This design was run with modified .lib files in place of the original ASAP7 PDK's. Gate delays, capacitances and power were changed (see the excerpt below), so these are not the results of the original ASAP7. The PDK's .lef, .gds and wire RC files are unchanged.

**config.mk**
```make
export PLATFORM = asap7
export DESIGN_NAME = fetch_stage
export DESIGN_NICKNAME = d
export VERILOG_FILES = /design/src/rtl/fetch_stage.sv
export SDC_FILE = /design/constraint.sdc
export NUM_CORES = 1
export LEC_CHECK = 0
export ABC_AREA = 1
export BUFFER_PORTS_ARGS = -buffer_cell BUFx2_ASAP7_75t_R
export CAP_MARGIN = 20
export CORE_ASPECT_RATIO = 0.7
export CORE_MARGIN = 2
export CORE_UTILIZATION = 50
export CORNER = TC
export CTS_CLUSTER_SIZE = 12
export DETAILED_ROUTE_END_ITERATION = 6
export HOLD_SLACK_MARGIN = 15.0
export PLACE_DENSITY = 0.77
export REMOVE_ABC_BUFFERS = 1
export SLEW_MARGIN = 30
export SYNTH_ARGS = -nofsm -noshare
export SYNTH_HDL_FRONTEND = slang
export SYNTH_SLANG_ARGS = --single-unit
export TC_NLDM_LIB_FILES = /design/modified/asap7sc7p5t_AO_RVT_TT_nldm_211120.lib /design/modified/asap7sc7p5t_INVBUF_RVT_TT_nldm_220122.lib /design/modified/asap7sc7p5t_OA_RVT_TT_nldm_211120.lib /design/modified/asap7sc7p5t_SIMPLE_RVT_TT_nldm_211120.lib /design/modified/asap7sc7p5t_SEQ_RVT_TT_nldm_220123.lib
```
**constraint.sdc**
```tcl
# times in ps, capacitances in fF
create_clock -name clk_i -period 210 [get_ports clk_i]
set_input_delay 42 -clock clk_i [delete_from_list [all_inputs] [get_ports clk_i]]
set_output_delay 42 -clock clk_i [all_outputs]
set_load 1 [all_outputs]
```
**src/rtl/fetch_stage.sv**
```systemverilog
// Instruction-fetch stage: owns the PC, captures ROM output into IF/ID, and
// handles stalls, branch redirects and halt draining.
//
// state  | meaning
// RUN    | fetching sequentially, one instruction per cycle
// DRAIN  | halt captured; PC frozen, bubbles fed until the halt commits
// HALTED | core stopped; only reset exits
module fetch_stage #(
  parameter logic [7:0] RESET_PC = 8'd1,
  parameter logic [8:0] HALT_OP  = 9'b110111000,
  parameter logic [8:0] NOP_OP   = 9'b000000000
) (
  input  logic       clk_i,
  input  logic       reset_i,
  input  logic       stall_i,
  input  logic       redirect_i,
  input  logic [7:0] redirect_pc_i,
  input  logic       halt_ack_i,
  input  logic [8:0] rom_instr_i,
  output logic [7:0] pc_o,
  output logic [8:0] if_instr_o,
  output logic [7:0] if_pc_o,
  output logic       if_valid_o,
  output logic       halted_o
);

  typedef enum logic [1:0] {
    RUN    = 2'd0,
    DRAIN  = 2'd1,
    HALTED = 2'd2
  } state_e;

  state_e     state_q;
  logic [7:0] pc_q;
  logic [8:0] if_instr_q;
  logic [7:0] if_pc_q;
  logic       if_valid_q;
  logic       halted_q;

  always_ff @(posedge clk_i) begin
    if (reset_i) begin
      state_q    <= RUN;
      pc_q       <= RESET_PC;
      if_instr_q <= NOP_OP;
      if_pc_q    <= 8'd0;
      if_valid_q <= 1'b0;
      halted_q   <= 1'b0;
    end else begin
      case (state_q)
        RUN: begin
          if (redirect_i) begin
            pc_q       <= redirect_pc_i;
            if_instr_q <= NOP_OP;
            if_valid_q <= 1'b0;
          end else if (!stall_i) begin
            if_instr_q <= rom_instr_i;
            if_pc_q    <= pc_q;
            if_valid_q <= 1'b1;
            // The halt itself is a real instruction; PC stops on it.
            if (rom_instr_i == HALT_OP) begin
              state_q <= DRAIN;
            end else begin
              pc_q <= pc_q + 8'd1;
            end
          end
        end
        DRAIN: begin
          if (halt_ack_i) begin
            state_q    <= HALTED;
            halted_q   <= 1'b1;
            if_instr_q <= NOP_OP;
            if_valid_q <= 1'b0;
          end else if (redirect_i) begin
            // Halt was on a mispredicted path; resume at the target.
            state_q    <= RUN;
            pc_q       <= redirect_pc_i;
            if_instr_q <= NOP_OP;
            if_valid_q <= 1'b0;
          end else if (!stall_i) begin
            if_instr_q <= NOP_OP;
            if_valid_q <= 1'b0;
          end
        end
        HALTED: begin
          if_valid_q <= 1'b0;
        end
        default: begin
          state_q <= RUN;
        end
      endcase
    end
  end

  assign pc_o       = pc_q;
  assign if_instr_o = if_instr_q;
  assign if_pc_o    = if_pc_q;
  assign if_valid_o = if_valid_q;
  assign halted_o   = halted_q;

endmodule

```
**asap7_excerpts/config.mk**
```make
# Excerpt of asap7/config.mk
# The design's config.mk overrides what is set with ?=.
export DONT_USE_CELLS          = *x1p*_ASAP7* *xp*_ASAP7*
export DONT_USE_CELLS          += SDF* ICG*
export MIN_ROUTING_LAYER       ?= M2
export MIN_CLK_ROUTING_LAYER   ?= M4
export MAX_ROUTING_LAYER       ?= M7
```
**asap7_excerpts/tech.lef**
```lef
# Excerpt of asap7/lef/asap7_tech_1x_201209.lef
LAYER M2
  TYPE ROUTING ;
  DIRECTION HORIZONTAL ;
  WIDTH 0.018 ;
  PITCH 0.045 0.036 ;
END M2
LAYER M3
  TYPE ROUTING ;
  DIRECTION VERTICAL ;
  PITCH 0.036 ;
  WIDTH 0.018 ;
END M3
LAYER M4
  TYPE ROUTING ;
  DIRECTION HORIZONTAL ;
  PITCH 0.048 ;
  WIDTH 0.024 ;
END M4
LAYER M5
  TYPE ROUTING ;
  DIRECTION VERTICAL ;
  PITCH 0.048 ;
  WIDTH 0.024 ;
END M5
LAYER M6
  TYPE ROUTING ;
  DIRECTION HORIZONTAL ;
  PITCH 0.064 ;
  WIDTH 0.032 ;
END M6
LAYER M7
  TYPE ROUTING ;
  DIRECTION VERTICAL ;
  PITCH 0.064 ;
  WIDTH 0.032 ;
  TYPE ROUTING ;
  DIRECTION VERTICAL ;
END M7
# Excerpt of asap7/lef/asap7sc7p5t_28_R_1x_220121a.lef
SITE asap7sc7p5t
  CLASS CORE ;
  SIZE 0.054 BY 0.270 ;
END asap7sc7p5t
```
**asap7_excerpts/setRC.tcl**
```tcl
# Excerpt of asap7/setRC.tcl
# Resistance in kohm and capacitance in fF, per um of wire. Final timing uses extracted values instead.
set_layer_rc -layer M2 -resistance 4.62311E-02 -capacitance 1.84542E-01
set_layer_rc -layer M3 -resistance 3.63251E-02 -capacitance 1.53955E-01
set_layer_rc -layer M4 -resistance 2.03083E-02 -capacitance 1.89434E-01
set_layer_rc -layer M5 -resistance 1.93005E-02 -capacitance 1.71593E-01
set_layer_rc -layer M6 -resistance 1.18619E-02 -capacitance 1.76146E-01
set_layer_rc -layer M7 -resistance 1.25311E-02 -capacitance 1.47030E-01
set_wire_rc -signal -resistance 3.23151E-02 -capacitance 1.73323E-01
set_wire_rc -clock -resistance 5.13971E-02 -capacitance 1.44549E-01
```
**asap7_excerpts/modified/cells.lib**
```liberty
/* modified .lib: these are not the original PDK's values */
/* An excerpt, not the whole library; the values are the modified ones that the flow read. It holds,
   for a selection of cell families, the type with the most instances after synthesis of run 1. Some
   cells of the worst setup path after layout of run 1 are included. Some of that path's arcs have
   their delay table, with only the index points near the path's slews and loads. Where several
   tables fit an arc's edges, the slowest sets its delay; tables that set no delay on this path are
   left out. Further tables are examples, with their first few index points only. All files have the
   units and conditions of the first. Other cells, attributes and tables are omitted. */
/* /design/modified/asap7sc7p5t_AO_RVT_TT_nldm_211120.lib (modified) */
library (asap7sc7p5t_AO_RVT_TT_nldm_211120) {
  delay_model : table_lookup;
  capacitive_load_unit (1,ff);
  leakage_power_unit : "1pW";
  time_unit : "1ps";
  voltage_unit : "1V";
  nom_voltage : 0.7;
  lu_table_template (delay_template_7x7_x1) {
    variable_1 : input_net_transition;
    variable_2 : total_output_net_capacitance;
  }
  cell (AO21x1_ASAP7_75t_R) {
    area : 0.08748;
    leakage_power () {
      value : 211.119;
    }
    pin (Y) {
      direction : output;
      function : "(A1 * A2) + (B)";
      max_capacitance : 46.08;
    }
    pin (A1) {
      direction : input;
      capacitance : 0.517103;
      rise_capacitance : 0.517103;
      fall_capacitance : 0.509155;
    }
    pin (A2) {
      direction : input;
      capacitance : 0.530119;
      rise_capacitance : 0.530119;
      fall_capacitance : 0.529737;
    }
    pin (B) {
      direction : input;
      capacitance : 0.530785;
      rise_capacitance : 0.524994;
      fall_capacitance : 0.530785;
    }
  }
  cell (AO21x2_ASAP7_75t_R) {
    area : 0.10206;
    pin (Y) {
      direction : output;
      function : "(A1 * A2) + (B)";
      max_capacitance : 92.16;
      timing () {
        related_pin : "A1";
        timing_sense : positive_unate;
        timing_type : combinational;
        cell_fall (delay_template_7x7_x1) {
          index_1 ("5, 10, 20");
          index_2 ("5.76, 11.52, 23.04, 46.08");
          values ( \
            "23.7983, 30.9493, 44.4708, 71.0923", \
            "24.7922, 31.9533, 45.4725, 72.0948", \
            "27.1286, 34.2946, 47.8158, 74.4407" \
          );
        }
      }
    }
    pin (A1) {
      direction : input;
      capacitance : 0.517395;
      rise_capacitance : 0.517395;
      fall_capacitance : 0.510352;
    }
    pin (A2) {
      direction : input;
      capacitance : 0.531774;
      rise_capacitance : 0.531774;
      fall_capacitance : 0.5314;
    }
    pin (B) {
      direction : input;
      capacitance : 0.532375;
      rise_capacitance : 0.525642;
      fall_capacitance : 0.532375;
    }
  }
}
/* /design/modified/asap7sc7p5t_INVBUF_RVT_TT_nldm_220122.lib (modified) */
library (asap7sc7p5t_INVBUF_RVT_TT_nldm_211120) {
  lu_table_template (delay_template_7x7_x1) {
    variable_1 : input_net_transition;
    variable_2 : total_output_net_capacitance;
  }
  cell (BUFx6f_ASAP7_75t_R) {
    area : 0.1458;
    leakage_power () {
      value : 511.59;
    }
    pin (Y) {
      direction : output;
      function : "A";
      max_capacitance : 184.32;
      timing () {
        related_pin : "A";
        timing_sense : positive_unate;
        timing_type : combinational;
        cell_rise (delay_template_7x7_x1) {
          index_1 ("5, 10");
          index_2 ("2.88, 5.76, 11.52");
          values ( \
            "7.93201, 9.23962, 11.536", \
            "8.86675, 10.1717, 12.4713" \
          );
        }
      }
    }
    pin (A) {
      direction : input;
      capacitance : 1.4675;
      rise_capacitance : 1.46606;
      fall_capacitance : 1.4675;
    }
  }
  cell (INVx1_ASAP7_75t_R) {
    area : 0.04374;
    leakage_power () {
      value : 97.2017;
    }
    pin (Y) {
      direction : output;
      function : "!A";
      max_capacitance : 46.08;
    }
    pin (A) {
      direction : input;
      capacitance : 0.712917;
      rise_capacitance : 0.712917;
      fall_capacitance : 0.712594;
    }
  }
  cell (INVx2_ASAP7_75t_R) {
    area : 0.05832;
    pin (Y) {
      direction : output;
      function : "!A";
      max_capacitance : 92.16;
      timing () {
        related_pin : "A";
        timing_sense : negative_unate;
        timing_type : combinational;
        cell_rise (delay_template_7x7_x1) {
          index_1 ("20, 40");
          index_2 ("1.44, 2.88");
          values ( \
            "10.2958, 13.7819", \
            "13.8281, 18.6777" \
          );
        }
      }
    }
    pin (A) {
      direction : input;
      capacitance : 1.37173;
      rise_capacitance : 1.37173;
      fall_capacitance : 1.37035;
    }
  }
}
/* /design/modified/asap7sc7p5t_OA_RVT_TT_nldm_211120.lib (modified) */
library (asap7sc7p5t_OA_RVT_TT_nldm_211120) {
  lu_table_template (delay_template_7x7_x1) {
    variable_1 : input_net_transition;
    variable_2 : total_output_net_capacitance;
  }
  power_lut_template (power_template_7x7_x1) {
    variable_1 : input_transition_time;
    variable_2 : total_output_net_capacitance;
  }
  cell (OA21x2_ASAP7_75t_R) {
    area : 0.10206;
    leakage_power () {
      value : 400.1;
    }
    pin (Y) {
      direction : output;
      function : "(A1 * B) + (A2 * B)";
      max_capacitance : 92.16;
      timing () {
        related_pin : "B";
        timing_sense : positive_unate;
        timing_type : combinational;
        when : "(A1 * !A2)";
        cell_fall (delay_template_7x7_x1) {
          index_1 ("10, 20, 40");
          index_2 ("1.44, 2.88");
          values ( \
            "10.4777, 12.1492", \
            "12.4922, 14.1637", \
            "15.9009, 17.636" \
          );
        }
      }
      internal_power () {
        related_pin : "B";
        when : "(!A1 * A2)";
        rise_power (power_template_7x7_x1) {
          index_1 ("5, 10, 20");
          index_2 ("1.44, 2.88, 5.76");
          values ( \
            "0.111561, 0.116952, 0.122422", \
            "0.109182, 0.114411, 0.120021", \
            "0.106495, 0.108915, 0.115008" \
          );
        }
      }
    }
    pin (A1) {
      direction : input;
      capacitance : 0.63234;
      rise_capacitance : 0.623745;
      fall_capacitance : 0.63234;
    }
    pin (A2) {
      direction : input;
      capacitance : 0.666776;
      rise_capacitance : 0.665673;
      fall_capacitance : 0.666776;
    }
    pin (B) {
      direction : input;
      capacitance : 0.652826;
      rise_capacitance : 0.652826;
      fall_capacitance : 0.644227;
    }
  }
}
/* /design/modified/asap7sc7p5t_SIMPLE_RVT_TT_nldm_211120.lib (modified) */
library (asap7sc7p5t_SIMPLE_RVT_TT_nldm_211120) {
  lu_table_template (delay_template_7x7_x1) {
    variable_1 : input_net_transition;
    variable_2 : total_output_net_capacitance;
  }
  power_lut_template (power_template_7x7_x1) {
    variable_1 : input_transition_time;
    variable_2 : total_output_net_capacitance;
  }
  cell (AND2x2_ASAP7_75t_R) {
    area : 0.08748;
    leakage_power () {
      value : 206.705;
    }
    pin (Y) {
      direction : output;
      function : "(A * B)";
      max_capacitance : 92.16;
      timing () {
        related_pin : "A";
        timing_sense : positive_unate;
        timing_type : combinational;
        cell_rise (delay_template_7x7_x1) {
          index_1 ("5, 10");
          index_2 ("1.44, 2.88, 5.76");
          values ( \
            "16.0897, 19.0566, 24.2114", \
            "17.0927, 20.0506, 25.2252" \
          );
        }
      }
      internal_power () {
        related_pin : "B";
        rise_power (power_template_7x7_x1) {
          index_1 ("5, 10");
          index_2 ("1.44, 2.88");
          values ( \
            "0.110311, 0.115305", \
            "0.10818, 0.11312" \
          );
        }
      }
    }
    pin (A) {
      direction : input;
      capacitance : 0.541325;
      rise_capacitance : 0.541325;
      fall_capacitance : 0.526515;
    }
    pin (B) {
      direction : input;
      capacitance : 0.589481;
      rise_capacitance : 0.589148;
      fall_capacitance : 0.589481;
    }
  }
  cell (NAND2x1_ASAP7_75t_R) {
    area : 0.08748;
    leakage_power () {
      value : 98.5343;
    }
    pin (Y) {
      direction : output;
      function : "(!A) + (!B)";
      max_capacitance : 46.08;
      timing () {
        related_pin : "B";
        timing_sense : negative_unate;
        timing_type : combinational;
        cell_fall (delay_template_7x7_x1) {
          index_1 ("20, 40");
          index_2 ("1.44, 2.88, 5.76");
          values ( \
            "9.96269, 13.4867, 19.7491", \
            "12.8434, 17.607, 24.8936" \
          );
        }
      }
    }
    pin (A) {
      direction : input;
      capacitance : 1.24763;
      rise_capacitance : 1.24763;
      fall_capacitance : 1.202;
    }
    pin (B) {
      direction : input;
      capacitance : 1.24782;
      rise_capacitance : 1.24594;
      fall_capacitance : 1.24782;
    }
  }
  cell (NOR2x1_ASAP7_75t_R) {
    area : 0.08748;
    leakage_power () {
      value : 101.758;
    }
    pin (Y) {
      direction : output;
      function : "(!A * !B)";
      max_capacitance : 46.08;
      timing () {
        related_pin : "A";
        timing_sense : negative_unate;
        timing_type : combinational;
        cell_rise (delay_template_7x7_x1) {
          index_1 ("5, 10, 20");
          index_2 ("0.72, 1.44");
          values ( \
            "6.45732, 8.40936", \
            "7.50346, 9.4709", \
            "9.16443, 11.3537" \
          );
        }
      }
    }
    pin (A) {
      direction : input;
      capacitance : 1.17159;
      rise_capacitance : 1.12758;
      fall_capacitance : 1.17159;
    }
    pin (B) {
      direction : input;
      capacitance : 1.1901;
      rise_capacitance : 1.1901;
      fall_capacitance : 1.18721;
    }
  }
  cell (OR2x2_ASAP7_75t_R) {
    area : 0.08748;
    leakage_power () {
      value : 157.695;
    }
    pin (Y) {
      direction : output;
      function : "(A) + (B)";
      max_capacitance : 92.16;
      timing () {
        related_pin : "B";
        timing_sense : positive_unate;
        timing_type : combinational;
        cell_rise (delay_template_7x7_x1) {
          index_1 ("5, 10");
          index_2 ("1.44, 2.88, 5.76");
          values ( \
            "8.58384, 10.2144, 13.1356", \
            "9.39936, 11.0585, 13.9766" \
          );
        }
      }
    }
    pin (A) {
      direction : input;
      capacitance : 0.481381;
      rise_capacitance : 0.470685;
      fall_capacitance : 0.481381;
    }
    pin (B) {
      direction : input;
      capacitance : 0.494726;
      rise_capacitance : 0.494726;
      fall_capacitance : 0.493581;
    }
  }
  cell (XOR2x2_ASAP7_75t_R) {
    area : 0.16038;
    leakage_power () {
      value : 263.225;
    }
    pin (Y) {
      direction : output;
      function : "(A * !B) + (!A * B)";
      max_capacitance : 92.16;
      timing () {
        related_pin : "A";
        timing_sense : positive_unate;
        timing_type : combinational;
        when : "!B";
        cell_rise (delay_template_7x7_x1) {
          index_1 ("5, 10");
          index_2 ("1.44, 2.88, 5.76");
          values ( \
            "10.7508, 12.574, 15.6988", \
            "11.3137, 13.1358, 16.2605" \
          );
        }
      }
    }
    pin (A) {
      direction : input;
      capacitance : 0.865587;
      rise_capacitance : 0.788798;
      fall_capacitance : 0.865587;
    }
    pin (B) {
      direction : input;
      capacitance : 0.913709;
      rise_capacitance : 0.913709;
      fall_capacitance : 0.906477;
    }
  }
}
/* /design/modified/asap7sc7p5t_SEQ_RVT_TT_nldm_220123.lib (modified) */
library (asap7sc7p5t_SEQ_RVT_TT_nldm_220123) {
  lu_table_template (delay_template_7x7) {
    variable_1 : input_net_transition;
    variable_2 : total_output_net_capacitance;
  }
  power_lut_template (passive_power_template_7x1) {
    variable_1 : input_transition_time;
  }
  cell (DFFHQNx1_ASAP7_75t_R) {
    area : 0.2916;
    leakage_power () {
      value : 388.256;
    }
    pin (QN) {
      direction : output;
      function : "IQN";
      max_capacitance : 46.08;
      timing () {
        related_pin : "CLK";
        timing_sense : non_unate;
        timing_type : rising_edge;
        cell_rise (delay_template_7x7) {
          index_1 ("10, 20");
          index_2 ("2.88, 5.76, 11.52");
          values ( \
            "46.6851, 56.7975, 74.76", \
            "49.1618, 59.2751, 77.2373" \
          );
        }
      }
    }
    pin (CLK) {
      direction : input;
      capacitance : 0.531704;
      rise_capacitance : 0.531403;
      fall_capacitance : 0.531704;
      internal_power () {
        when : "(!D * !QN)";
        fall_power (passive_power_template_7x1) {
          index_1 ("5, 10, 20");
          values ( \
            "0.56236, 0.558997, 0.553216" \
          );
        }
      }
    }
    pin (D) {
      direction : input;
      capacitance : 0.625881;
      rise_capacitance : 0.625881;
      fall_capacitance : 0.622391;
    }
    ff (IQN,IQNN) {
      clocked_on : "CLK";
      next_state : "!D";
    }
  }
}
```
(results with the modified .lib)
# Word level (Yosys, flattened, before mapping)
# Index checks and enable logic that the tools add are counted.
[totals]
regBits = 29
latchBits = 0
mem_bits_rw = 0
rom_bits = 0
word_cells = 55
n_memories = 0
[op_classes]
add_sub_neg = 1
n_mul = 0
div = 0
n_lt_le_gt_ge = 0
n_eq_ne = 12
shifts = 0
muxes = 24
bitwise = 3
n_reduce_logical = 9
[ops]
columns = ["op", "count"]
rows = [
  ["9-bit 2-to-1 mux", 5],
  ["8-bit 2-to-1 mux", 5],
  ["9-bit one-hot mux with 2 select lines", 1],
  ["8-bit one-hot mux with 2 select lines", 1],
  ["2-bit 2-to-1 mux", 5],
  ["2-bit != test (second input constant)", 5],
  ["5-bit AND reduction", 2],
  ["9-bit == test (second input constant)", 1],
  ["3-bit != test (second input constant)", 3],
  ["3-bit AND reduction", 3],
  ["8-bit by 1-bit adder with 8-bit output (second input constant)", 1],
  ["2-bit one-hot mux with 3 select lines", 1],
  ["1-bit 2-to-1 mux", 5],
  ["4-bit != test (second input constant)", 1],
  ["1-bit NOT", 3],
  ["1-bit one-hot mux with 3 select lines", 1],
  ["3-bit nonzero test", 1],
  ["2-bit by 1-bit == test with 1-bit output (second input constant)", 1],
  ["2-bit == test (second input constant)", 1],
  ["2-bit zero test", 1],
  ["2-bit AND reduction", 1],
  ["2-bit nonzero test", 1],
]

# Longest topological paths before layout
# Gate-level depths: netlist of run 1.
[logic_depth]
word_depth = 5
depth_mapped = 8
mapped_depth_nobuf = 8

# Least setup slack after synthesis of run 1
# Ideal clock, no wire load.
[synth_path]
path_type = "register to register"
from = "register state_q[0]"
to = "register pc_q[2], in the netlist pc_o[2]"
setup_ps = 12.2
arrival_ps = 139.9
t_required_ps = 197.8
slack_ps = 57.8
stages_incl_launch_ff = 8
path_buffers = 1
path_cell_list = "DFFHQNx1 > INVx3 > AO21x2 > BUFx6f > NOR2x1 > AO21x1 > NOR2x1 > NOR2x1"
[synth_between]
elab_chain_cells = 3
word_cells_on_any_way = 9
cone_classes = "5 x eq/ne; 1 x mux; 3 x reduce/logical"
[synth_rtl]
columns = ["item", "line", "text"]
rows = [
  ["start: declaration", "33", "state_e state_q;"],
  ["start signal: assignment", "42", "state_q <= RUN;"],
  ["start signal: assignment", "61", "state_q <= DRAIN;"],
  ["start signal: assignment", "69", "state_q <= HALTED;"],
  ["2-bit by 1-bit == test with 1-bit output or 2-bit zero test (tied branches)", "49", "case (state_q)"],
  ["2-bit != test (no source line), or another cell as far along", "n/a", ""],
  ["5-bit AND reduction (no source line)", "n/a", ""],
  ["end signal: assignment", "52", "pc_q <= redirect_pc_i;"],
  ["end signal: assignment", "63", "pc_q <= pc_q + 8'd1;"],
  ["end signal: assignment", "76", "pc_q <= redirect_pc_i;"],
  ["end: declaration", "34", "logic [7:0] pc_q;"],
]
# Parallel ways exist; a longest one is shown, timed or not.
# A chain may end at the register's enable or synchronous reset.

# Worst setup path in the final report of run 1
[layout_path]
from = "register state_q[0]"
to = "register pc_q[0], in the netlist pc_o[0]"
# Same word-level chain as after synthesis.

# Cells and area after synthesis of run 1, for the excerpt's cell types
[synth_cells_by_type]
columns = ["cell", "count", "area_um2"]
rows = [
  ["INVx1", 30, 1.312],
  ["DFFHQNx1", 29, 8.456],
  ["OA21x2", 28, 2.858],
  ["AND2x2", 20, 1.750],
  ["NOR2x1", 13, 1.137],
  ["AO21x1", 11, 0.962],
  ["INVx2", 10, 0.583],
  ["OR2x2", 7, 0.612],
  ["NAND2x1", 5, 0.437],
  ["XOR2x2", 4, 0.642],
  ["BUFx6f", 3, 0.437],
  ["AO21x2", 1, 0.102],
  ["types not in the excerpt (10)", 41, 4.403],
  ["all cells", 202, 23.692],
]

# Slew, load and delay along the final worst setup path of run 1
# Loads are pin plus wire capacitance. Wire resistance can move a delay away from a plain table lookup.
[layout_path_start]
path_type = "register to register"
launch_clock_arrival_ps = 27.2
[layout_arcs]
columns = ["cell", "pins", "edges", "input_wire_delay_ps", "in_slew_ps", "fanout", "load_cap_fF", "cell_delay_ps", "out_arrival_ps"]
rows = [
  ["DFFHQNx1", "CLK->QN", "rise->rise", 0.0, 16.9, 7, 7.73, 64.3, 91.5],
  ["INVx3", "A->Y", "rise->fall", 0.6, 60.9, 3, 2.79, 15.4, 107.5],
  ["AO21x2", "A1->Y", "fall->fall", 0.2, 17.7, 13, 12.48, 34.0, 141.7],
  ["INVx2", "A->Y", "fall->rise", 2.1, 36.7, 3, 2.73, 17.2, 161.0],
  ["NAND2x1", "B->Y", "rise->fall", 0.3, 20.0, 2, 1.77, 10.7, 172.0],
  ["OA21x2", "B->Y", "fall->fall", 0.1, 14.6, 1, 1.32, 11.2, 183.4],
  ["OAI21x1", "A1->Y", "fall->rise", 0.1, 6.1, 1, 0.52, 5.5, 189.0],
  ["OR2x2", "B->Y", "rise->rise", 0.0, 9.3, 1, 0.69, 8.4, 197.4],
]
[layout_capture]
arrival_ps = 197.5
t_required_ps = 229.1
slack_ps = 31.6

(results with the modified .lib)
==> results of run 1 <==
[flip-flops by register name (all words and copies together) (netlist names)]
name	count
halted_o	1
state_q	2
if_valid_o	1
if_pc_o	8
if_instr_o	9
pc_o	8
[power by group]
| group | internal (mW) | total (mW) | switching [mW] | leakage, nW |
|---|---|---|---|---|
| clock | 0.0382 | 0.102 | 0.0636 | 0.956 |
| sequential | 0.171 | 0.177 | 0.00610 | 11.0 |
| combinational | 0.0298 | 0.0729 | 0.0431 | 30.8 |
[per-layer routing]
metal / wire (um) / vias up / GRT usage / part of all wire
M2: 204 / 885 / 0.121 / 0.42
M7: 0 / - / 0 / 0
M4: 55 / 33 / 0.0257 / 0.11
M5: 26 / 0 / 0.0231 / 0.054
M1: - / 737 / - / -
M3: 197 / 103 / 0.0793 / 0.41
M6: 0 / 0 / 0 / 0
[logic make-up after synthesis]
| kind of cell | count (synthesis) |
|---|---|
| AO/OA/AOI/OAI | 60 |
| XOR/XNOR | 4 |
| buffers and inverters | 48 |
| flip-flops | 29 |
| AND/OR/NAND/NOR | 61 |
[cell type report]
type	instances	area, um^2
well taps	40	1.17
fillers	276	15.4
repair buffers	52	3.85
clock inverters	1	0.0729
clock buffers	7	0.612
inverters	41	1.97
multi-input cells	125	12.5
flip-flops and latches	29	8.46
[worst paths after layout]
path / endpoint / slack, ps / cells past startpoint
worst max-delay path: pc_o[0] / 32 / 7
worst min register to register: pc_o[7] / 44 / 2
worst max register to register: pc_o[0] / 32 / 7
worst min-delay path: state_q[0] / 21 / 2
[Yosys cell counts (all sizes together)]
cell    count  area share
NAND2       5       0.018
AOI21       8       0.039
OAI21      12       0.059
OA21       28        0.12
OR3         7       0.026
OR4         4       0.017
OR2         7       0.026
BUF         7       0.031
DFFHQN     29        0.36
AND2       21       0.080
AO21       12       0.045
INV        41       0.083
XOR2        4       0.027
AND3        1      0.0037
NOR2       16       0.066
[worst max-delay path: stages, from the launching register on]
cell	delay, ps
DFFHQNx1	64
INVx3	15
AO21x2	34
INVx2	17
NAND2x1	11
OA21x2	11
OAI21x1	6
OR2x2	8
==> summary.txt, run 1 <==
STA
  • Final period utilization: 0.850
  • Setup TNS: 0 ps
  • Fmax: 5600 MHz
  • Final worst slack: 31.6 ps
  • Worst clock skew: 2.26 ps
  • RSZ-0062 raised after global routing: false
  • Final setup viols: 0
  • Final max-slew violation count: 0
  • Max transition margin: 0.810
  • Tmin final: 178 ps
  • Fin Hold WS: 21.1 ps
  • Worst Max-Slew Pin Slew: 60.9 ps
  • Final hold violations: 0

GRT
  • First-pass GRT wire length: 776 um
  • Number of global-route vias before repair: 1,593
  • GRT Total Usage: 0.0504
  • Global route overflow: 0
  • Pin count of the biggest net entering global routing: 16

Flow run
  • Max-cap violations: 0

Placed design
  • Area after DPL: 28.0 um^2
  • Post-DP HPWL: 398 um
  • Placement Setup Slack: 35.2 ps
  • GP Congestion: 0.529
  • Port Buffer Count: 48
  • Dpl cells: 287

Worst setup path
  • WP data arrival: 197 ps
  • CP startpoint: state_q[0]
  • Crit Path Class: reg -> reg
  • Worst setup EP type: flop
  • CP Launch Type: flop
  • Critical register-to-register path startpoint: state_q[0]
  • CP required: 229 ps
  • Worst-path fanout max: 13

Floorplanning
  • Rows: 20
  • Die X: 12.2 um
  • Die height: 9.76 um
  • I/O pin count: 49
  • Die area: 119 um^2
  • Core area: 44.0 um^2
  • Initial Util: 0.538

Synth
  • Distinct cell type count after synthesis: 22
  • Adder-Cell Fraction of Synth Area: 0
  • Largest family of logic cells by synthesized area: compound AO/OA/AOI/OAI gates
  • Compound-Gate Fraction of Synth Area: 0.264
  • Mapped cell area: 23.7 um^2
  • Flops & latches, synth: 29
  • Simple-Gate Fraction of Synth Area: 0.238
  • Mean Syn Cell Area: 0.117 um^2
  • Post-synthesis xor/xnor area fraction: 0.0271
  • Synth Instances: 202
  • Yosys warnings: 1
  • Sequential share of the synthesized area: 0.357

Route
  • Routed Wire Length: 484 um
  • Routed length per instance: 1.64 um
  • DRT iter0 DRCs: 26
  • Drt first pass iters: 2
  • Drt drc: 0
  • Via Count: 1,758
  • Final antenna-violating net count: 0
  • Via-to-Cell Ratio: 5.96

Finish
  • Post-Layout Cell Count: 295
  • Share of layout cells above drive strength 1: 0.529
  • Area delta synth->final: 20.9%
  • Layout Nets: 276
  • Finished Core Util: 0.651
  • Commonest non-fill, non-tap cell in the layout: BUFx2
  • N_diodes: 0
  • Highest-count cells in the layout ignoring fill and taps: BUFx2, INVx1, DFFHQNx1, OA21x2, AND2x2
  • Design Area, Final: 28.6 um^2

CTS
  • H-tree Lvls: 2
  • Max clock buf depth: 2
  • CTS Buf Count: 5
  • Post-cts resize count: 0
  • Clock Pin Slew Worst Setup and Hold Paths: 17 ps
  • CTS tree: built
  • Setup Buffers After CTS: 0
  • Root Buffer: BUFx2
  • Hold Buf Count CTS: 0
  • Clk sinks: 29
  • Clock Latency Late Sink: 27 ps

Outcome
  • Status: finished clean

Worst hold path
  • Worst Hold Launch: reset_i
  • HP Class: in -> reg

Power
  • Leak pwr: 42.7 nW
  • Power per cell area: 12,300 nW/um^2
  • Pwr Total: 0.352 mW
  • Worst vdd ir: 3260 uV
Power figures use the tool's default switching activity.
==> run 2: changes to the inputs <==
--- a/config.mk
+++ b/config.mk
@@ -10,7 +10,7 @@
 export CAP_MARGIN = 20
 export CORE_ASPECT_RATIO = 0.7
 export CORE_MARGIN = 2
-export CORE_UTILIZATION = 50
+export CORE_UTILIZATION = 48
 export CORNER = TC
 export CTS_CLUSTER_SIZE = 12
 export DETAILED_ROUTE_END_ITERATION = 6
==> constraint.sdc (replaced) <==
# times in ps, capacitances in fF
create_clock -name clk_i -period 150 [get_ports clk_i]
set_input_delay 30 -clock clk_i [delete_from_list [all_inputs] [get_ports clk_i]]
set_output_delay 30 -clock clk_i [all_outputs]
set_load 1 [all_outputs]
(results with the modified .lib)
==> run 2 against run 1 <==
Against the previous run: sequential power grew 40%; highest routed layer unchanged; die area grew 2.6%; critical path depth shrank 5; clock-buffer cell count is the same; critical endpoint is now pc_o[4]; core utilization shrank 1.8 points; register-to-register slack lost 26 ps; non-clock buffer count grew 10; largest power group unchanged; design area grew 4.1%.
==> summary.txt, run 2 (same netlist as run 1, synthesis figures left out) <==
STA
  • Max transition margin: 0.863 (was 0.810)
  • Fin Hold WS: 17.2 ps (was 21.1 ps)
  • Final setup viols: 0 (unchanged)
  • Tmin final: 144 ps
  • Final period utilization: 0.963
  • Worst clock skew: 2.74 ps (was 2.26 ps)
  • Worst Max-Slew Pin Slew: 43.7 ps (was 60.9 ps)
  • RSZ-0062 raised after global routing: false (unchanged)
  • Final max-slew violation count: 0 (unchanged)
  • Final hold violations: 0 (unchanged)
  • Final worst slack: 5.53 ps (was 31.6 ps)
  • Fmax: 6920 MHz

Route
  • Drt drc: 0 (unchanged)
  • Final antenna-violating net count: 0 (unchanged)
  • Drt first pass iters: 2 (unchanged)
  • Routed Wire Length: 510 um (was 484 um)
  • Via Count: 1,816 (was 1,758)
  • DRT iter0 DRCs: 40 (was 26)
  • Via-to-Cell Ratio: 5.92 (was 5.96)
  • Routed length per instance: 1.66 um (was 1.64 um)

Worst setup path
  • Crit Path Class: reg -> out (was reg -> reg)
  • Critical register-to-register path startpoint: state_q[0] (unchanged)
  • Worst-path fanout max: 4 (was 13)
  • WP data arrival: 114 ps (was 197 ps)
  • CP startpoint: pc_o[4] (was state_q[0])
  • CP Launch Type: flop (unchanged)
  • Worst setup EP type: output pin (was flop)
  • CP required: 120 ps (was 229 ps)

CTS
  • CTS Buf Count: 5 (unchanged)
  • Clk sinks: 29 (unchanged)
  • Clock Pin Slew Worst Setup and Hold Paths: 17 ps (about the same)
  • Root Buffer: BUFx2 (unchanged)
  • CTS tree: built (unchanged)
  • Clock Latency Late Sink: 27 ps (about the same)
  • Max clock buf depth: 2 (unchanged)
  • H-tree Lvls: 2 (unchanged)

Finish
  • Filler cell count in the final layout: 271 (was 276)
  • N_diodes: 0 (unchanged)
  • Max FFs per register: 9 (unchanged)
  • FF/Latch Area: 8.46 um^2 (unchanged)
  • Share of layout cells above drive strength 1: 0.547 (was 0.529)
  • Commonest non-fill, non-tap cell in the layout: BUFx2 (unchanged)
  • Highest-count cells in the layout ignoring fill and taps: BUFx2, INVx1, DFFHQNx1, OA21x2, AND2x2 (unchanged)
  • Post-Layout Cell Count: 307 (was 295)
  • Area delta synth->final: 25.8% (was 20.9%)
  • Area of the multi-input gates: 12.5 um^2 (unchanged)
  • Layout Nets: 286 (was 276)
  • Finished Core Util: 0.632 (was 0.651)

Placed design
  • GP Congestion: 0.541 (was 0.529)
  • Placement Setup Slack: 6.19 ps (was 35.2 ps)
  • Port Buffer Count: 48 (unchanged)
  • Dpl cells: 296 (was 287)
  • Post-DP HPWL: 413 um (was 398 um)

Flow run
  • Max-cap violations: 0 (unchanged)

Power
  • Pwr Total: 0.500 mW (was 0.352 mW)
  • Power per cell area: 16,800 nW/um^2 (was 12,300 nW/um^2)
  • Worst vdd ir: 6750 uV (was 3260 uV)
  • Leak pwr: 45.2 nW (was 42.7 nW)

Floorplanning
  • Initial Util: 0.502 (was 0.538)
  • I/O pin count: 49 (unchanged)
  • Die area: 122 um^2 (was 119 um^2)
  • Die X: 12.4 um (was 12.2 um)
  • Die height: 9.88 um (was 9.76 um)
  • Rows: 21 (was 20)
  • Core area: 47.2 um^2 (was 44.0 um^2)

Worst hold path
  • Worst Hold Launch: reset_i (unchanged)
  • HP Class: in -> reg (unchanged)

GRT
  • Pin count of the biggest net entering global routing: 14 (was 16)
  • First-pass GRT wire length: 805 um (was 776 um)
  • Global route overflow: 0 (unchanged)
  • Number of global-route vias before repair: 1,700 (was 1,593)
  • GRT Total Usage: 0.0510 (was 0.0504)

Outcome
  • Status: finished clean (unchanged)
==> run 2: cell types whose count changed in the layout (fill, tap and decap cells not counted) <==
cell    before  now
BUFx3        4    9
BUFx6f       0    4
BUFx2       54   55
INVx3        2    3
INVx2       10    9
==> run 2: final timing paths <==
path | cells after the start | slack [ps] | end
setup / recovery | 2 | 6 | pc_o[4]
hold / removal | 3 | 17 | state_q[0]
setup reg to reg | 8 | 6 | pc_o[0]
hold reg to reg | 2 | 44 | pc_o[7]
==> run 2: critical path: stages (launching register included) <==
cell      delay [ps]
DFFHQNx1          50
INVx1             23
BUFx2             13
==> run 2: final cells by class <==
| class | instances | area share |
|---|---|---|
| multi-input combinational | 125 | 0.420 |
| inverter | 41 | 0.0665 |
| tap | 42 | 0.0411 |
| sequential | 29 | 0.284 |
| timing repair buffer | 62 | 0.166 |
| clock inverter | 1 | 0.00244 |
| clock buffer | 7 | 0.0205 |
==> run 2: per-stage QoR <==
step / setup TNS [ps] / cell area, um^2
4_1_cts: 0 / 29.6
6_report: 0 / 29.8
3_5_place_dp: 0 / 28.9
3_3_place_gp: 0 / 28.9
5_1_grt: 0 / 29.8
2_1_floorplan: -393 / 22.9
==> run 2: power breakdown <==
group	total [mW]	internal (mW)	leakage (nW)	switching (mW)
clock	0.143	0.0535	0.956	0.0892
sequential	0.247	0.239	11.0	0.00797
combinational	0.110	0.0467	33.3	0.0636
total	0.500	0.340	45.2	0.161
==> run 2: per-layer routing <==
metal | wire, um | track usage | vias to the layer above
M1 | - | - | 757
M2 | 227 | 0.124 | 925
M3 | 201 | 0.0826 | 105
M4 | 59 | 0.0291 | 29
M5 | 22 | 0.0157 | 0
M6 | 0 | 0 | 0
M7 | 0 | 0 | -
==> run 2: what timing repair did <==
action,in CTS,in global routing
hold buffers,1,0
setup buffers,0,2
gates resized for setup,0,1
setup endpoints to repair,0,7
endpoints found under the hold margin,4,0
==> run 3: changes to the inputs <==
--- a/config.mk
+++ b/config.mk
@@ -8,7 +8,7 @@
 export ABC_AREA = 1
 export BUFFER_PORTS_ARGS = -buffer_cell BUFx2_ASAP7_75t_R
 export CAP_MARGIN = 20
-export CORE_ASPECT_RATIO = 0.7
+export CORE_ASPECT_RATIO = 2
 export CORE_MARGIN = 2
 export CORE_UTILIZATION = 48
 export CORNER = TC
@@ -16,7 +16,6 @@
 export DETAILED_ROUTE_END_ITERATION = 6
 export HOLD_SLACK_MARGIN = 15.0
 export PLACE_DENSITY = 0.77
-export REMOVE_ABC_BUFFERS = 1
 export SLEW_MARGIN = 30
 export SYNTH_ARGS = -nofsm -noshare
 export SYNTH_HDL_FRONTEND = slang
(results with the modified .lib)
==> run 3 against run 2 <==
Against the previous run: sequential power about the same; clock skew grew 0.29 ps; critical path depth is 6 higher; sequential share of layout area shrank 1.3 points; worst setup slack got worse by 2.8 ps; register-to-register slack worse by 3 ps; design area up 4.9%; hold slack worse by 0.41 ps; maximum frequency is 1.9% lower; sequential cell count unchanged; die area grew 2.0%; combinational power about the same.
==> summary.txt, run 3 (same netlist as run 1, synthesis figures left out) <==
Worst setup path
  • Critical register-to-register path startpoint: state_q[0] (unchanged)
  • CP Launch Type: flop (unchanged)
  • Worst setup EP type: flop (was output pin)
  • Worst reg-to-reg setup slack: 3 ps (was 6 ps)
  • Worst setup path endpoint: pc_o[0] (was pc_o[4])
  • R2R cell count: 8 (unchanged)
  • CP required: 175 ps (was 120 ps)
  • WP data arrival: 172 ps (was 114 ps)
  • R2r endpoint: pc_o[0] (unchanged)
  • CP startpoint: state_q[0] (was pc_o[4])
  • Worst-path fanout max: 4 (unchanged)
  • Crit Path Class: reg -> reg (was reg -> out)

Power
  • Sw frac: 0.301 (was 0.321)
  • Clock share of power: 0.332 (was 0.285)
  • Flop pwr share: 0.463 (was 0.494)
  • Sw Pwr: 0.160 mW (was 0.161 mW)
  • Combinational group share of total power: 0.205 (was 0.221)
  • Cell Int Power: 0.373 mW (was 0.340 mW)
  • Power per cell area: 17,100 nW/um^2 (was 16,800 nW/um^2)
  • Leak pwr: 46.6 nW (was 45.2 nW)
  • Worst vdd ir: 9770 uV (was 6750 uV)

STA
  • Max transition margin: 0.819 (was 0.863)
  • Final hold violations: 0 (unchanged)
  • Tmin final: 147 ps (was 144 ps)
  • Final setup viols: 0 (unchanged)
  • RSZ-0062 raised after global routing: true (was false)
  • Final period utilization: 0.981 (was 0.963)
  • Worst Max-Slew Pin Slew: 57.9 ps (was 43.7 ps)
  • Final worst slack: 2.78 ps (was 5.53 ps)
  • Fmax: 6790 MHz (was 6920 MHz)
  • Final max-slew violation count: 0 (unchanged)
  • Worst clock skew: 3.03 ps (was 2.74 ps)
  • Setup TNS: 0 ps (unchanged)
  • Fin Hold WS: 16.8 ps (was 17.2 ps)

Floorplanning
  • Die height: 13.9 um (was 9.88 um)
  • I/O pin count: 49 (unchanged)
  • Die X: 8.97 um (was 12.4 um)
  • Die area: 125 um^2 (was 122 um^2)
  • Rows: 36 (was 21)
  • Core area: 47.8 um^2 (was 47.2 um^2)
  • Initial Util: 0.496 (was 0.502)

Finish
  • Area delta synth->final: 32.0% (was 25.8%)
  • N_diodes: 0 (unchanged)
  • Commonest non-fill, non-tap cell in the layout: BUFx2 (unchanged)
  • Highest-count cells in the layout ignoring fill and taps: BUFx2, INVx1, OA21x2, DFFHQNx1, AND2x2 (was BUFx2, INVx1, DFFHQNx1, OA21x2, AND2x2)
  • Share of layout cells above drive strength 1: 0.561 (was 0.547)
  • Max FFs per register: 9 (unchanged)
  • Finished Core Util: 0.655 (was 0.632)
  • Design Area, Final: 31.3 um^2 (was 29.8 um^2)
  • Layout Nets: 290 (was 286)

GRT
  • Number of global-route vias before repair: 1,740 (was 1,700)
  • GRT Total Usage: 0.0501 (was 0.0510)
  • Global route overflow: 0 (unchanged)
  • Pin count of the biggest net entering global routing: 26 (was 14)
  • First-pass GRT wire length: 795 um (was 805 um)

Flow run
  • Max-cap violations: 0 (unchanged)

Placed design
  • Port Buffer Count: 48 (unchanged)
  • Post-DP HPWL: 421 um (was 413 um)
  • GP Congestion: 0.549 (was 0.541)
  • Area after DPL: 29.8 um^2 (was 28.9 um^2)
  • Placement Setup Slack: 2.66 ps (was 6.19 ps)

Route
  • Via-to-Cell Ratio: 5.33 (was 5.92)
  • DRT iter0 DRCs: 35 (was 40)
  • Drt drc: 0 (unchanged)
  • Routed Wire Length: 508 um (was 510 um)
  • Final antenna-violating net count: 0 (unchanged)
  • Routed length per instance: 1.49 um (was 1.66 um)
  • Drt first pass iters: 2 (unchanged)
  • Via Count: 1,819 (was 1,816)

Outcome
  • Status: finished clean (unchanged)

Synth
  • Syn_nets: 224

CTS
  • CTS tree: built (unchanged)
  • CTS Buf Count: 5 (unchanged)
  • Clock Pin Slew Worst Setup and Hold Paths: 18 ps (was 17 ps)
  • Max clock buf depth: 2 (unchanged)
  • H-tree Lvls: 2 (unchanged)
  • Clk sinks: 29 (unchanged)
  • Root Buffer: BUFx2 (unchanged)
  • Clock Latency Late Sink: 28 ps (was 27 ps)

Worst hold path
  • HP Class: in -> reg (unchanged)
==> run 3: worst min-delay path by stage <==
stage / startpoint / to / slack, ps / depth (start not counted)
4_1_cts: reset_i / pc_o[6] / 16 / 3
3_5_place_dp: reset_i / state_q[0] / 39 / 2
3_3_place_gp: reset_i / state_q[0] / 39 / 2
6_report: reset_i / pc_o[6] / 17 / 3
5_1_grt: reset_i / pc_o[6] / 15 / 3
2_1_floorplan: reset_i / state_q[0] / 25 / 1
==> run 3: layout make-up <==
| class | count | area [um^2] |
|---|---|---|
| Clock buffer | 8 | 0.919 |
| Tap cell | 72 | 2.10 |
| Multi-Input combinational cell | 125 | 12.5 |
| Fill cell | 294 | 16.5 |
| Inverter | 41 | 1.98 |
| Timing Repair Buffer | 66 | 5.28 |
| Sequential cell | 29 | 8.47 |
==> run 3: power by group through the flow <==
stage	Sequential, mW	Combinational, mW	Clock, mW
final	0.247	0.109	0.177
after floorplan	0.254	0.0754	0
after CTS	0.247	0.111	0.178
after global placement	0.254	0.109	0
after detailed placement	0.254	0.110	0
after global routing	0.247	0.116	0.185
==> run 3: critical path, cell delays in order (launching register included) <==
cell and delay (ps):
DFFHQNx2 50, BUFx3 13, INVx3 6, AO21x2 20
INVx2 12, NAND2x1 13, OA21x2 14, OAI21x1 4
OR2x2 11
==> run 3: metrics by stage <==
stage / cells / power (mW)
after global placement: 327 / 0.363
final: 341 / 0.534
after detailed placement: 327 / 0.364
after CTS: 337 / 0.537
after global routing: 341 / 0.549
after floorplan: 202 / 0.329
==> run 3: timing repair <==
action	4_1_cts	5_1_grt
hold buffers	2	0
endpoints found under the hold margin	4	0
setup endpoints to repair	0	7
resized for setup	0	1
setup buffers	0	4
==> run 3: routing by layer <==
metal | share of wire | wire length [um] | GRT usage | vias to the layer above
M4 | 0.085 | 43 | 0.0210 | 31
M3 | 0.54 | 273 | 0.115 | 88
M1 | - | - | - | 765
M2 | 0.32 | 162 | 0.0823 | 935
M6 | 0 | 0 | 0 | 0
M5 | 0.057 | 29 | 0.0214 | 0
M7 | 0 | 0 | 0 | -
